## config.mk

```make
export PLATFORM = asap7
export DESIGN_NAME = video_capture_ctrl
export DESIGN_NICKNAME = d
export VERILOG_FILES = /design/src/rtl/video_capture_ctrl.sv
export SDC_FILE = /design/constraint.sdc
export NUM_CORES = 1
export LEC_CHECK = 0
export ABC_AREA = 1
export BUFFER_PORTS_ARGS = -buffer_cell BUFx2_ASAP7_75t_R
export CORE_ASPECT_RATIO = 1.25
export CORE_UTILIZATION = 35
export CORNER = TC
export CTS_BUF_LIST = BUFx8_ASAP7_75t_R
export DETAILED_ROUTE_END_ITERATION = 8
export GPL_ROUTABILITY_DRIVEN = 0
export PLACE_DENSITY = 0.61
export REMOVE_ABC_BUFFERS = 1
export SKIP_CTS_REPAIR_TIMING = 1
export SLEW_MARGIN = 40
export SYNTH_ARGS = -nofsm -noshare
export SYNTH_HDL_FRONTEND = slang
export SYNTH_SLANG_ARGS = --single-unit
```

## constraint.sdc

```tcl
# times in ps, capacitances in fF
create_clock -name aclk -period 345 [get_ports aclk]
set_clock_uncertainty 20 [all_clocks]
set_input_delay 69 -clock aclk [delete_from_list [all_inputs] [get_ports aclk]]
set_output_delay 69 -clock aclk [all_outputs]
set_load 5 [all_outputs]
```

## src/rtl/video_capture_ctrl.sv

```systemverilog
`default_nettype none
// ============================================================================
// Module   : video_capture_ctrl
// Brief    : Frame sequencer between an 8-bit YUV422 ingest stream and the
//            tiling datapath. It aligns to start of frame, checks line and
//            frame geometry, and discards traffic while idle or after an error.
// Revision : 1.0 - initial release
// ============================================================================
module video_capture_ctrl #(
    parameter int LINE_BYTES  = 1440,
    parameter int FRAME_LINES = 240,
    parameter int CNT_W       = 16
) (
    input  logic             aclk,
    input  logic             areset,
    input  logic [7:0]       s_axis_tdata,
    input  logic             s_axis_tvalid,
    output logic             s_axis_tready,
    input  logic             s_axis_tlast,
    input  logic             s_axis_tuser,
    output logic [7:0]       m_axis_tdata,
    output logic             m_axis_tvalid,
    input  logic             m_axis_tready,
    output logic             m_axis_tlast,
    output logic             m_axis_tuser,
    input  logic             start,
    input  logic             continuous,
    input  logic             stop,
    output logic             busy,
    output logic             frame_done,
    output logic             frame_err,
    output logic [1:0]       err_code,
    output logic [CNT_W-1:0] frame_count
);

    localparam logic [1:0] c_S_IDLE     = 2'd0;
    localparam logic [1:0] c_S_WAIT_SOF = 2'd1;
    localparam logic [1:0] c_S_CAPTURE  = 2'd2;
    localparam logic [1:0] c_S_DRAIN    = 2'd3;

    localparam logic [CNT_W-1:0] c_LAST_BYTE = CNT_W'(LINE_BYTES - 1);
    localparam logic [CNT_W-1:0] c_LAST_LINE = CNT_W'(FRAME_LINES - 1);

    logic [1:0]       r_state;
    logic             r_cont;
    logic             r_stop_pend;
    logic [CNT_W-1:0] r_byte_cnt;
    logic [CNT_W-1:0] r_line_cnt;
    logic [CNT_W-1:0] r_frame_count;
    logic [1:0]       r_err_code;
    logic             r_frame_done;
    logic             r_frame_err;

    logic             w_capture;
    logic             w_hunt;
    logic             w_stop_any;
    logic             w_keep_going;
    logic             w_hunt_exit;
    logic             w_take_sof;
    logic             w_pass;
    logic             w_beat;
    logic             w_early;
    logic [CNT_W-1:0] w_idx;
    logic [CNT_W-1:0] w_line;
    logic             w_at_last;
    logic             w_short;
    logic             w_long;
    logic             w_frame_end;
    logic [1:0]       w_next_state;

    assign w_capture    = (r_state == c_S_CAPTURE);
    assign w_hunt       = (r_state == c_S_WAIT_SOF) || (r_state == c_S_DRAIN);
    assign w_stop_any   = stop | r_stop_pend;
    assign w_keep_going = r_cont & ~w_stop_any;
    // DRAIN only resumes capture in continuous mode; single mode bails out.
    assign w_hunt_exit  = w_stop_any | ((r_state == c_S_DRAIN) & ~r_cont);

    // The SOF beat that ends a hunt is forwarded in the same cycle.
    assign w_take_sof = w_hunt & ~w_hunt_exit & s_axis_tvalid & s_axis_tuser;
    assign w_pass     = (w_capture & ~s_axis_tuser) | w_take_sof;
    assign w_early    = w_capture & s_axis_tvalid & s_axis_tuser;
    assign w_beat     = w_pass & s_axis_tvalid & m_axis_tready;

    assign w_idx       = w_capture ? r_byte_cnt : '0;
    assign w_line      = w_capture ? r_line_cnt : '0;
    assign w_at_last   = (w_idx == c_LAST_BYTE);
    assign w_short     = w_beat & s_axis_tlast & ~w_at_last;
    assign w_long      = w_beat & ~s_axis_tlast & w_at_last;
    assign w_frame_end = w_beat & s_axis_tlast & w_at_last & (w_line == c_LAST_LINE);

    assign m_axis_tdata  = s_axis_tdata;
    assign m_axis_tvalid = w_pass & s_axis_tvalid;
    assign m_axis_tlast  = s_axis_tlast | (w_pass & w_at_last);
    assign m_axis_tuser  = s_axis_tuser & w_pass;
    assign s_axis_tready = w_pass ? m_axis_tready : ~w_capture;

    always_comb begin
        w_next_state = r_state;
        if (r_state == c_S_IDLE) begin
            if (start && !stop) begin
                w_next_state = c_S_WAIT_SOF;
            end
        end else if (w_early) begin
            w_next_state = w_keep_going ? c_S_WAIT_SOF : c_S_IDLE;
        end else if (w_short || w_long) begin
            w_next_state = w_keep_going ? c_S_DRAIN : c_S_IDLE;
        end else if (w_frame_end) begin
            w_next_state = w_keep_going ? c_S_WAIT_SOF : c_S_IDLE;
        end else if (w_beat) begin
            w_next_state = c_S_CAPTURE;
        end else if (w_hunt && w_hunt_exit) begin
            w_next_state = c_S_IDLE;
        end
    end

    always_ff @(posedge aclk) begin
        if (areset) begin
            r_state       <= c_S_IDLE;
            r_cont        <= 1'b0;
            r_stop_pend   <= 1'b0;
            r_byte_cnt    <= '0;
            r_line_cnt    <= '0;
            r_frame_count <= '0;
            r_err_code    <= 2'd0;
            r_frame_done  <= 1'b0;
            r_frame_err   <= 1'b0;
        end else begin
            r_state      <= w_next_state;
            r_frame_done <= w_frame_end;
            r_frame_err  <= w_early | w_short | w_long;

            if (w_next_state == c_S_IDLE) begin
                r_stop_pend <= 1'b0;
            end else if (stop) begin
                r_stop_pend <= 1'b1;
            end

            if ((r_state == c_S_IDLE) && start && !stop) begin
                r_cont     <= continuous;
                r_err_code <= 2'd0;
            end else if (w_early) begin
                r_err_code <= 2'd3;
            end else if (w_short) begin
                r_err_code <= 2'd1;
            end else if (w_long) begin
                r_err_code <= 2'd2;
            end

            if (w_frame_end) begin
                r_frame_count <= r_frame_count + CNT_W'(1);
            end

            if (w_beat) begin
                r_byte_cnt <= s_axis_tlast ? '0 : (w_idx + CNT_W'(1));
                r_line_cnt <= w_line + {{(CNT_W-1){1'b0}}, s_axis_tlast};
            end
        end
    end

    assign busy        = (r_state != c_S_IDLE);
    assign frame_done  = r_frame_done;
    assign frame_err   = r_frame_err;
    assign err_code    = r_err_code;
    assign frame_count = r_frame_count;

endmodule
`default_nettype wire

```

==> results of run 1 <==
## critical path: stages (launching register included)
cell	delay [ps]
DFFHQNx1	62
INVx3	15
NAND2x2	27
NOR2x2	23
INVx3	13
NOR2x2	16
INVx3	15
NOR2x1	16
AO21x1	26
BUFx3	25
## through the flow
stage	total power, W	setup slack [ps]
finish	0.0003261	-36.83
global route	0.0003359	-46.93
CTS	0.0003291	-49.07
detailed placement	0.0002207	-9.105
global placement	0.0002206	-4.479
floorplan	0.0002103	-90.81
## per-layer routing
metal	vias up	GRT usage
M7	-	0
M2	2382	0.1358
M1	1826	-
M5	8	0.01219
M4	34	0.01799
M3	152	0.1462
M6	0	0.002899
## cell families (layout without fill, tap and decap cells)
| family | after synthesis | count (layout) |
|---|---|---|
| buf+inv | 104 | 192 |
| xor+xnor | 12 | 12 |
| compound gates | 109 | 109 |
| simple gates | 229 | 229 |
| flops | 56 | 56 |
## sequential cells by signal, indices dropped and copies added (netlist names)
register and cells:
frame_count 16, err_code 2, r_stop_pend 1, frame_err 1
r_cont 1, r_line_cnt 16, r_byte_cnt 16, frame_done 1
r_state 2
## synth_stat cells (all sizes together)
cell	instances	share of area
AOI21	27	0.053
NOR2	54	0.086
INV	79	0.060
XOR2	10	0.027
NOR3	14	0.042
NAND3	9	0.027
XNOR2	2	0.0054
AO32	3	0.0059
OA21	27	0.047
OR5	2	0.0039
AOI211	2	0.0059
AND3	44	0.069
OA211	2	0.0039
AND2	26	0.039
AND5	3	0.0059
OAI21	15	0.030
NAND2	57	0.090
AO21	30	0.044
OAI22	1	0.0025
AND4	10	0.017
AOI221	1	0.0034
OR3	9	0.013
OR2	1	0.0015
DFFHQN	56	0.28
AO22	1	0.0022
BUF	25	0.038
## how the worst max path moves through the flow
stage                  startpoint            end  cells past startpoint
CTS                    r_state[0]   m_axis_tlast                      8
detailed placement  s_axis_tvalid  r_line_cnt[4]                     10
finish                 r_state[1]   m_axis_tlast                      9
floorplan              r_state[1]  r_line_cnt[6]                     10
global placement    s_axis_tvalid  r_line_cnt[4]                     10
global route           r_state[1]   m_axis_tlast                      9
## power by group through the flow
stage | Combinational, W | Clock, W | Sequential [W]
final | 0.0000206 | 0.000112 | 0.000193
after global routing | 0.0000217 | 0.000121 | 0.000193
after CTS | 0.0000200 | 0.000116 | 0.000193
after detailed placement | 0.0000200 | 0 | 0.000201
after global placement | 0.0000199 | 0 | 0.000201
after floorplan | 0.00000963 | 0 | 0.000201
## cells in the final DEF (no fill, tap or decap), drive strengths merged, types with 2 or more instances in the layout
master and instances:
AO32 3, AOI211 2, OR5 2, AOI21 27, NOR2 54, DFFHQN 56
BUF 111, OA211 2, AND3 44, OA21 27, INV 81, XNOR2 2
NOR3 14, AND4 10, AO21 30, NAND2 57, AND2 26, OAI21 15
NAND3 9, XOR2 10, AND5 3, OR3 9
## cell type report
| type | count | area share |
|---|---|---|
| sequential | 56 | 0.2275 |
| inverter | 79 | 0.05057 |
| tap | 106 | 0.04305 |
| clock inverter | 2 | 0.001422 |
| timing repair buffer | 106 | 0.1322 |
| multi-input combinational | 350 | 0.5331 |
| clock buffer | 5 | 0.01219 |
==> results.md, run 1 <==
- Outcome: complete, but fails checks
- Failing checks: negative setup slack
- Netlist cell types: 38
- RSZ-0062 raised after global routing: true
- Initial Util: 0.3579
- R2R Setup Slk: -14 ps
- Simple-gate portion of the synthesized area: 0.3954
- Multi-input logic area: 38.27 sq um
- Total negative slack: -119.8 ps
- Via count: 4402
- H-tree levels: 2
- Synth Instances: 510
- Slew Limit Headroom: 0.7056
- Number of diodes: 0
- HPWL Detailed: 914 um
- P_sw: 0.00007502 W
- Routed wl M3: 656 um
- CTS tree: built
- CTS root buf: BUFx8
- Crit Reg-Reg Endpoint: r_byte_cnt[12]
- Power share of the sequential group: 0.592
- Seq cells post-synth: 56
- Max Slew Vio Count: 0
- Worst hold endpoint: r_cont
- Arr. time, crit path: 293 ps
- Ys Warns: 1
- Storage element area: 16.33 sq um
- Final min period: 381.8 ps
- Max FO, Critical Path: 7
- Maximum vdd drop: 2.129 mV
- Cell internal pwr: 0.0002510 W
- Die outline width: 13.63 um
- Max_cap viols: 0
- Placed inst area: 67.81 sq um
- Clock Latency Late Sink: 51 ps
- Adder-cell share of the synthesized area: 0
- DR WL M4: 80 um
- Seq/Total Area, Yosys: 0.2759
- Fillcell total: 848
- Worst Reg2Reg Path Length in Cells: 12
- Clk network pwr share: 0.345
- Longest Clk Path Bufs: 2
- Crit path kind: reg -> out
- Max Clk Rate: 2.619 GHz
- Total Wirelength: 1208 um
- HP Class: in -> reg
- Non-Filler Instances: 704
- Sw Share: 0.2301
- Congestion Overflow GR: 0
- Sink Count: 56
- Post-route DRC violation count: 0
- DIE AREA: 225.4 sq um
- Hold Path Stages: 2
- Final worst slack: -36.83 ps
- CTS Buf Count: 5
- Wl on M2: 445 um
- Worst-Margin Slew: 94.21 ps
- First-pass GRT wire length: 1938 um
- Critical Path End Type: output port
- Synth Area per Inst: 0.1160 sq um
- Largest net degree at the start of global routing: 30
- CTS clk-pin slew, worst paths: 19 ps
- Die height: 16.54 um
- Row count: 53
- # IOs: 50
- Final-report hold violation count: 0
- WL/cell: 1.716 um
- Final Cycle Share: 1.107
- DR top layer: M6
- Xor and xnor area share after synthesis: 0.03252
- Worst Min Path Start: continuous
- P_leak: 74.44 nW
- DRT antenna net count: 0
- R2r startpoint: r_state[0]
- Initial DRC Count: 50
- Dpl cells: 683
- GR Util All Layers: 0.06533
- Final #Nets: 615
- Share of layout cells above drive strength 1: 0.3679
- Vias in the first global route: 4223
- Crit path launch type: register
- Area fraction in compound gates after synthesis: 0.1976
- Finished Cell Area: 71.79 sq um
- Via density: 6.253
- Largest family of logic cells by synthesized area: simple AND/OR/NAND/NOR gates
- Setup Viol. Count Final: 8
- Initial DRT Pass Iterations: 4
- Final Util: 0.4341
- Core region area: 165.4 sq um
- Area growth syn-to-layout: 21.31%
- Syn Std Cell Area: 59.18 sq um
- WP data required: 256 ps
- PwrDens: 4542 nW/um^2
- Port Buffer Count: 33
- WHS: 20.65 ps
- Logic pwr share: 0.063
Power figures use the tool's default switching activity.
==> run 2, diff against run 1 <==
--- a/config.mk
+++ b/config.mk
@@ -13,6 +13,7 @@
 export CTS_BUF_LIST = BUFx8_ASAP7_75t_R
 export DETAILED_ROUTE_END_ITERATION = 8
 export GPL_ROUTABILITY_DRIVEN = 0
+export GPL_TIMING_DRIVEN = 0
 export PLACE_DENSITY = 0.61
 export REMOVE_ABC_BUFFERS = 1
 export SKIP_CTS_REPAIR_TIMING = 1
==> run 2 against run 1 <==
Net effect: the run still ends with negative setup slack unresolved; maximum frequency shrank 2.9%; sequential cell count is the same; critical path depth is the same; first-iteration DRC count grew 36%; die area is the same; critical path type unchanged; largest power group unchanged; highest routed layer unchanged.
==> results.md, run 2 (synthesized netlist as in run 1, its figures left out) <==
- Outcome: complete, but fails checks
- Failing checks: negative setup slack
- Vias in the first global route: 3979
- Max_cap viols: 0
- DR top layer: M6
- Initial DRC Count: 68
- CTS Buf Count: 5
- Crit path kind: reg -> out
- First-pass GRT wire length: 1788 um
- Final min period: 393.2 ps
- P_leak: 77.37 nW
- PwrDens: 4533 nW/um^2
- DRT antenna net count: 0
- Number of diodes: 0
- Most frequent cells in the layout: 67 x INVx1, 58 x BUFx3, 54 x DFFHQNx1
- Core region area: 165.4 sq um
- Final worst slack: -48.25 ps
- Port Buffer Count: 33
- Largest net degree at the start of global routing: 30
- Max Clk Rate: 2.543 GHz
- H-tree levels: 2
- Critical Path Start: r_state[1]
- Dpl cells: 624
- DIE AREA: 225.4 sq um
- CTS tree: built
- Total negative slack: -465.4 ps
- Area growth syn-to-layout: 24.29%
- Congestion Overflow GR: 0
- Sw Share: 0.2448
- Worst Min Path Start: continuous
- Total Wirelength: 1266 um
- Max FO, Critical Path: 5
- P_sw: 0.00008160 W
- Slowest Stage Delay on Critical Path: 74 ps
- RSZ-0062 raised after global routing: true
- Clock Latency Late Sink: 52 ps
- Crit-path slowest cell: DFFHQNx2
- Crit-path leading delay family: simple AND/OR/NAND/NOR gates
- Via density: 6.338
- Worst-Margin Slew: 174.6 ps
- Die outline width: 13.63 um
- Initial Util: 0.3579
- Commonest non-fill, non-tap cell in the layout: INVx1
- CTS clk-pin slew, worst paths: 21 ps
- WHS: 17.87 ps
- HP Class: in -> reg
- Die height: 16.54 um
- Cell internal pwr: 0.0002517 W
- Via count: 4468
- CTS root buf: BUFx8
- Longest Clk Path Bufs: 2
- CP Cell Sequence: INVx4 > NAND2x2 > BUFx6f > NOR2x2 > AND2x4 > NAND3x2 > NOR2x1 > AO21x1 > BUFx3
- Share of layout cells above drive strength 1: 0.4023
- Clk network pwr share: 0.360
- Post-route DRC violation count: 0
- Crit path launch type: register
- Initial DRT Pass Iterations: 4
- Final-report hold violation count: 0
- R2r startpoint: r_state[0]
- Sink Count: 56
- Final #Nets: 615
- Slew Limit Headroom: 0.4545
- Power share of the sequential group: 0.579
- WP data required: 256 ps
- Max Slew Vio Count: 0
- Row count: 53
- Crit path buffers/inverters: 3
- Routed wl M3: 701 um
- Maximum vdd drop: 2.130 mV
- Arr. time, crit path: 304 ps
- Final Cycle Share: 1.140
- # IOs: 50
- Non-Filler Instances: 705
- GR Util All Layers: 0.06004
- Fillcell total: 819
- Wl on M2: 451 um
- Critical Path End Type: output port
- Setup Viol. Count Final: 44
- WL/cell: 1.796 um
- HPWL Detailed: 803.9 um
- DR WL M4: 84 um
- Logic pwr share: 0.061
-- run 2: cell type report --
| class | count | area, sq um | area share |
|---|---|---|---|
| clock buffer | 5 | 0.8748 | 0.01189 |
| clock inverter | 3 | 0.2187 | 0.002973 |
| multi-input combinational | 356 | 40.15 | 0.5459 |
| inverter | 79 | 3.732 | 0.05074 |
| sequential | 56 | 16.36 | 0.2224 |
| timing repair buffer | 100 | 9.127 | 0.1241 |
| tap | 106 | 3.091 | 0.04202 |
-- run 2: final timing paths --
path | slack [ps] | endpoint | cells past startpoint
max | -48 | m_axis_tlast | 9
max reg2reg | -17 | r_byte_cnt[12] | 11
min reg2reg | 38 | frame_count[3] | 1
min | 18 | r_cont | 2
-- run 2: worst reg2reg max path, stage delays in order (launching register included) --
cell and delay [ps]:
DFFHQNx2 76, INVx3 17, NOR2x2 24, NAND3x2 36, BUFx3 23, NOR2x1 12
NAND3x1 32, NOR3x1 30, NAND3x1 25, OA21x2 30, NAND2x1 9, AOI21x1 12
-- run 2: power by group through the flow --
stage	sequential, W	combinational (W)	clock [W]
2_1_floorplan	0.000201	0.00000963	0
3_3_place_gp	0.000201	0.0000165	0
3_5_place_dp	0.000201	0.0000165	0
4_1_cts	0.000193	0.0000166	0.000125
5_1_grt	0.000193	0.0000212	0.000129
6_report	0.000193	0.0000203	0.000120
-- run 2: per-stage QoR --
step                area [sq um]  total power (W)  setup slack, ps    util
floorplan                  56.92        0.0002103           -90.81       -
global placement           62.42        0.0002172           -148.5  0.3774
detailed placement         62.43        0.0002173           -150.3  0.3775
CTS                        63.53        0.0003341           -153.0  0.3841
global route               73.56        0.0003427           -57.41  0.4448
finish                     73.56        0.0003334           -48.25  0.4448
-- run 2: routing by layer --
metal | global-route usage | up-vias
M4 | 0.01799 | 34
M7 | 0 | -
M6 | 0.002899 | 0
M3 | 0.1321 | 175
M5 | 0.01309 | 8
M1 | - | 1834
M2 | 0.1245 | 2417
==> run 3, diff against run 2 <==
--- a/config.mk
+++ b/config.mk
@@ -5,7 +5,6 @@
 export SDC_FILE = /design/constraint.sdc
 export NUM_CORES = 1
 export LEC_CHECK = 0
-export ABC_AREA = 1
 export BUFFER_PORTS_ARGS = -buffer_cell BUFx2_ASAP7_75t_R
 export CORE_ASPECT_RATIO = 1.25
 export CORE_UTILIZATION = 35
@@ -14,7 +13,7 @@
 export DETAILED_ROUTE_END_ITERATION = 8
 export GPL_ROUTABILITY_DRIVEN = 0
 export GPL_TIMING_DRIVEN = 0
-export PLACE_DENSITY = 0.61
+export PLACE_DENSITY = 0.58
 export REMOVE_ABC_BUFFERS = 1
 export SKIP_CTS_REPAIR_TIMING = 1
 export SLEW_MARGIN = 40
==> run 3 against run 2 <==
Net effect: the flow still finishes with violations (negative setup slack); critical path depth decreased by 1; final cell count decreased by 15%; total power increased by 1.6%; routed wire length decreased by 6.1%; first-iteration DRC count increased by 1.5%; synthesized cell count decreased by 15%; maximum frequency increased by 4.8%; largest cell class unchanged; highest routed layer unchanged.
==> results.md, run 3 <==
- Sink Count: 56
- R2r startpoint: r_state[1]
- Clk network pwr share: 0.363
- Total Wirelength: 1189 um
- Area growth syn-to-layout: 20.74%
- Die height: 15.60 um
- Final-report hold violation count: 0
- Port Buffer Count: 33
- Arr. time, crit path: 401 ps
- DRT antenna net count: 0
- Via density: 7.030
- Logic pwr share: 0.066
- Maximum vdd drop: 3.295 mV
- Core region area: 146.5 sq um
- Worst-Margin Slew: 150.4 ps
- DR top layer: M6
- Setup Viol. Count Final: 29
- Post-synth top area share: 0.3151
- R2R Setup Slk: -30 ps
- Initial DRC Count: 69
- Crit-path slowest cell: DFFHQNx2
- Synth Area per Inst: 0.1191 sq um
- CTS Buf Count: 5
- Asr flop ratio synth: 0
- Seq cells post-synth: 56
- Crit path launch type: register
- RSZ-0062 raised after global routing: true
- Synth Instances: 435
- Slew Limit Headroom: 0.5301
- DIE AREA: 201.0 sq um
- Crit Reg-Reg Endpoint: r_line_cnt[15]
- Initial DRT Pass Iterations: 4
- Worst Reg2Reg Path Length in Cells: 8
- Vias in the first global route: 3675
- Final worst slack: -30.18 ps
- CTS clk-pin slew, worst paths: 19 ps
- Max Clk Rate: 2.665 GHz
- Longest Clk Path Bufs: 2
- Failing checks: negative setup slack
- P_leak: 63.62 nW
- Most frequent cells in the layout: 53 x INVx1, 50 x DFFHQNx1, 48 x BUFx3
- Non-Filler Instances: 599
- Outcome: complete, but fails checks
- Worst Min Path Start: frame_count[11]
- PwrDens: 5414 nW/um^2
- Congestion Overflow GR: 0
- Hold Path Stages: 1
- Initial Util: 0.3536
- Max_cap viols: 0
- CTS tree: built
- Final Cycle Share: 1.087
- Critical Path End Type: register
- Wl on M2: 444 um
- Via count: 4211
- Max Slew Vio Count: 0
- CTS root buf: BUFx8
- Most common cell on crit path: OA211x2
- Netlist cell types: 34
- GR Util All Layers: 0.06705
- # IOs: 50
- P_sw: 0.00007764 W
- WP data required: 371 ps
- Syn Std Cell Area: 51.82 sq um
- WL/cell: 1.985 um
- Final #Nets: 515
- Routed wl M3: 615 um
- Power share of the sequential group: 0.571
- Largest cells by area after synthesis: DFFHQNx1 32%, NAND2x1 5.4%, OR4x1 5.3%
- Row count: 50
- Dpl cells: 538
- Most frequent cell after synthesis: DFFHQNx1
- Final min period: 375.2 ps
- HP Class: reg -> reg
- Crit path buffers/inverters: 3
- Clock Latency Late Sink: 51 ps
- Share of layout cells above drive strength 1: 0.3347
- Seq/Total Area, Yosys: 0.3151
- First-pass GRT wire length: 1781 um
- Max FO, Critical Path: 10
- Ys Warns: 1
- Prevailing post-synth register cell: DFFHQNx1
- Cell internal pwr: 0.0002610 W
- Leading area contributor after synthesis: DFFHQNx1
- Total negative slack: -366.4 ps
- H-tree levels: 2
- DR WL M4: 106 um
- CP Cell Sequence: BUFx3 > OA211x2 > AOI21x1 > BUFx6f > BUFx4f > OR5x2 > OA211x2 > AO221x2
- Number of diodes: 0
- Worst hold endpoint: frame_count[11]
- HPWL Detailed: 789.8 um
- Largest net degree at the start of global routing: 33
- Crit path kind: reg -> reg
- Sw Share: 0.2292
- Post-route DRC violation count: 0
- Commonest non-fill, non-tap cell in the layout: INVx1
- Die outline width: 12.88 um
- Crit-path leading delay family: compound AO/OA/AOI/OAI gates
- Slowest Stage Delay on Critical Path: 73 ps
- Synth top cells by count: 56 x DFFHQNx1, 54 x INVx1, 32 x BUFx2, 32 x NAND2x1
run 3: power groups by stage:
stage / logic [W] / registers, W / clock network, W
floorplan: 0.0000101 / 0.000201 / 0
global placement: 0.0000180 / 0.000201 / 0
detailed placement: 0.0000183 / 0.000201 / 0
CTS: 0.0000184 / 0.000194 / 0.000125
global route: 0.0000234 / 0.000193 / 0.000130
finish: 0.0000224 / 0.000194 / 0.000123
run 3: through the flow:
stage | setup slack [ps] | util | hold slack [ps] | instance area [sq um] | total power [W]
CTS | -130.7 | 0.3836 | 44.20 | 56.21 | 0.0003369
global placement | -166.1 | 0.3730 | 41.54 | 54.66 | 0.0002194
detailed placement | -129.5 | 0.3758 | 43.35 | 55.07 | 0.0002197
global route | -37.36 | 0.4270 | 46.99 | 62.56 | 0.0003464
finish | -30.18 | 0.4270 | 43.02 | 62.56 | 0.0003387
floorplan | -95.27 | - | 37.99 | 49.34 | 0.0002113
run 3: cells by family (layout without fill, tap and decap cells):
family / after synthesis / after routing / synth area share
compound gates: 96 / 96 / 0.2178
xor+xnor: 5 / 5 / 0.01548
buf+inv: 89 / 152 / 0.09567
flops: 56 / 56 / 0.3151
simple gates: 189 / 190 / 0.3559
run 3: worst max path at each step:
stage,start,to,slack (ps),depth (start not counted)
after floorplan,r_state[1],frame_count[7],-95,6
after global routing,r_state[1],r_line_cnt[15],-37,8
after global placement,r_state[1],r_stop_pend,-166,6
final,r_state[1],r_line_cnt[15],-30,8
after detailed placement,r_state[1],frame_count[4],-130,6
after CTS,r_state[1],frame_count[6],-131,6
run 3: area by class of cell:
cell class              count  area [sq um]
well taps                 100         2.916
clock inverters             2       0.08748
clock buffers               6         1.050
repair buffers             88         7.859
flip-flops and latches     56         16.42
inverters                  56         2.581
fillers                   747         83.97
multi-input cells         291         31.65
run 3: per-layer routing:
layer / track usage / vias to the layer above
M7: 0 / -
M6: 0.003202 / 0
M5: 0.01453 / 8
M4: 0.01791 / 20
M3: 0.1438 / 218
M2: 0.1450 / 2277
M1: - / 1688
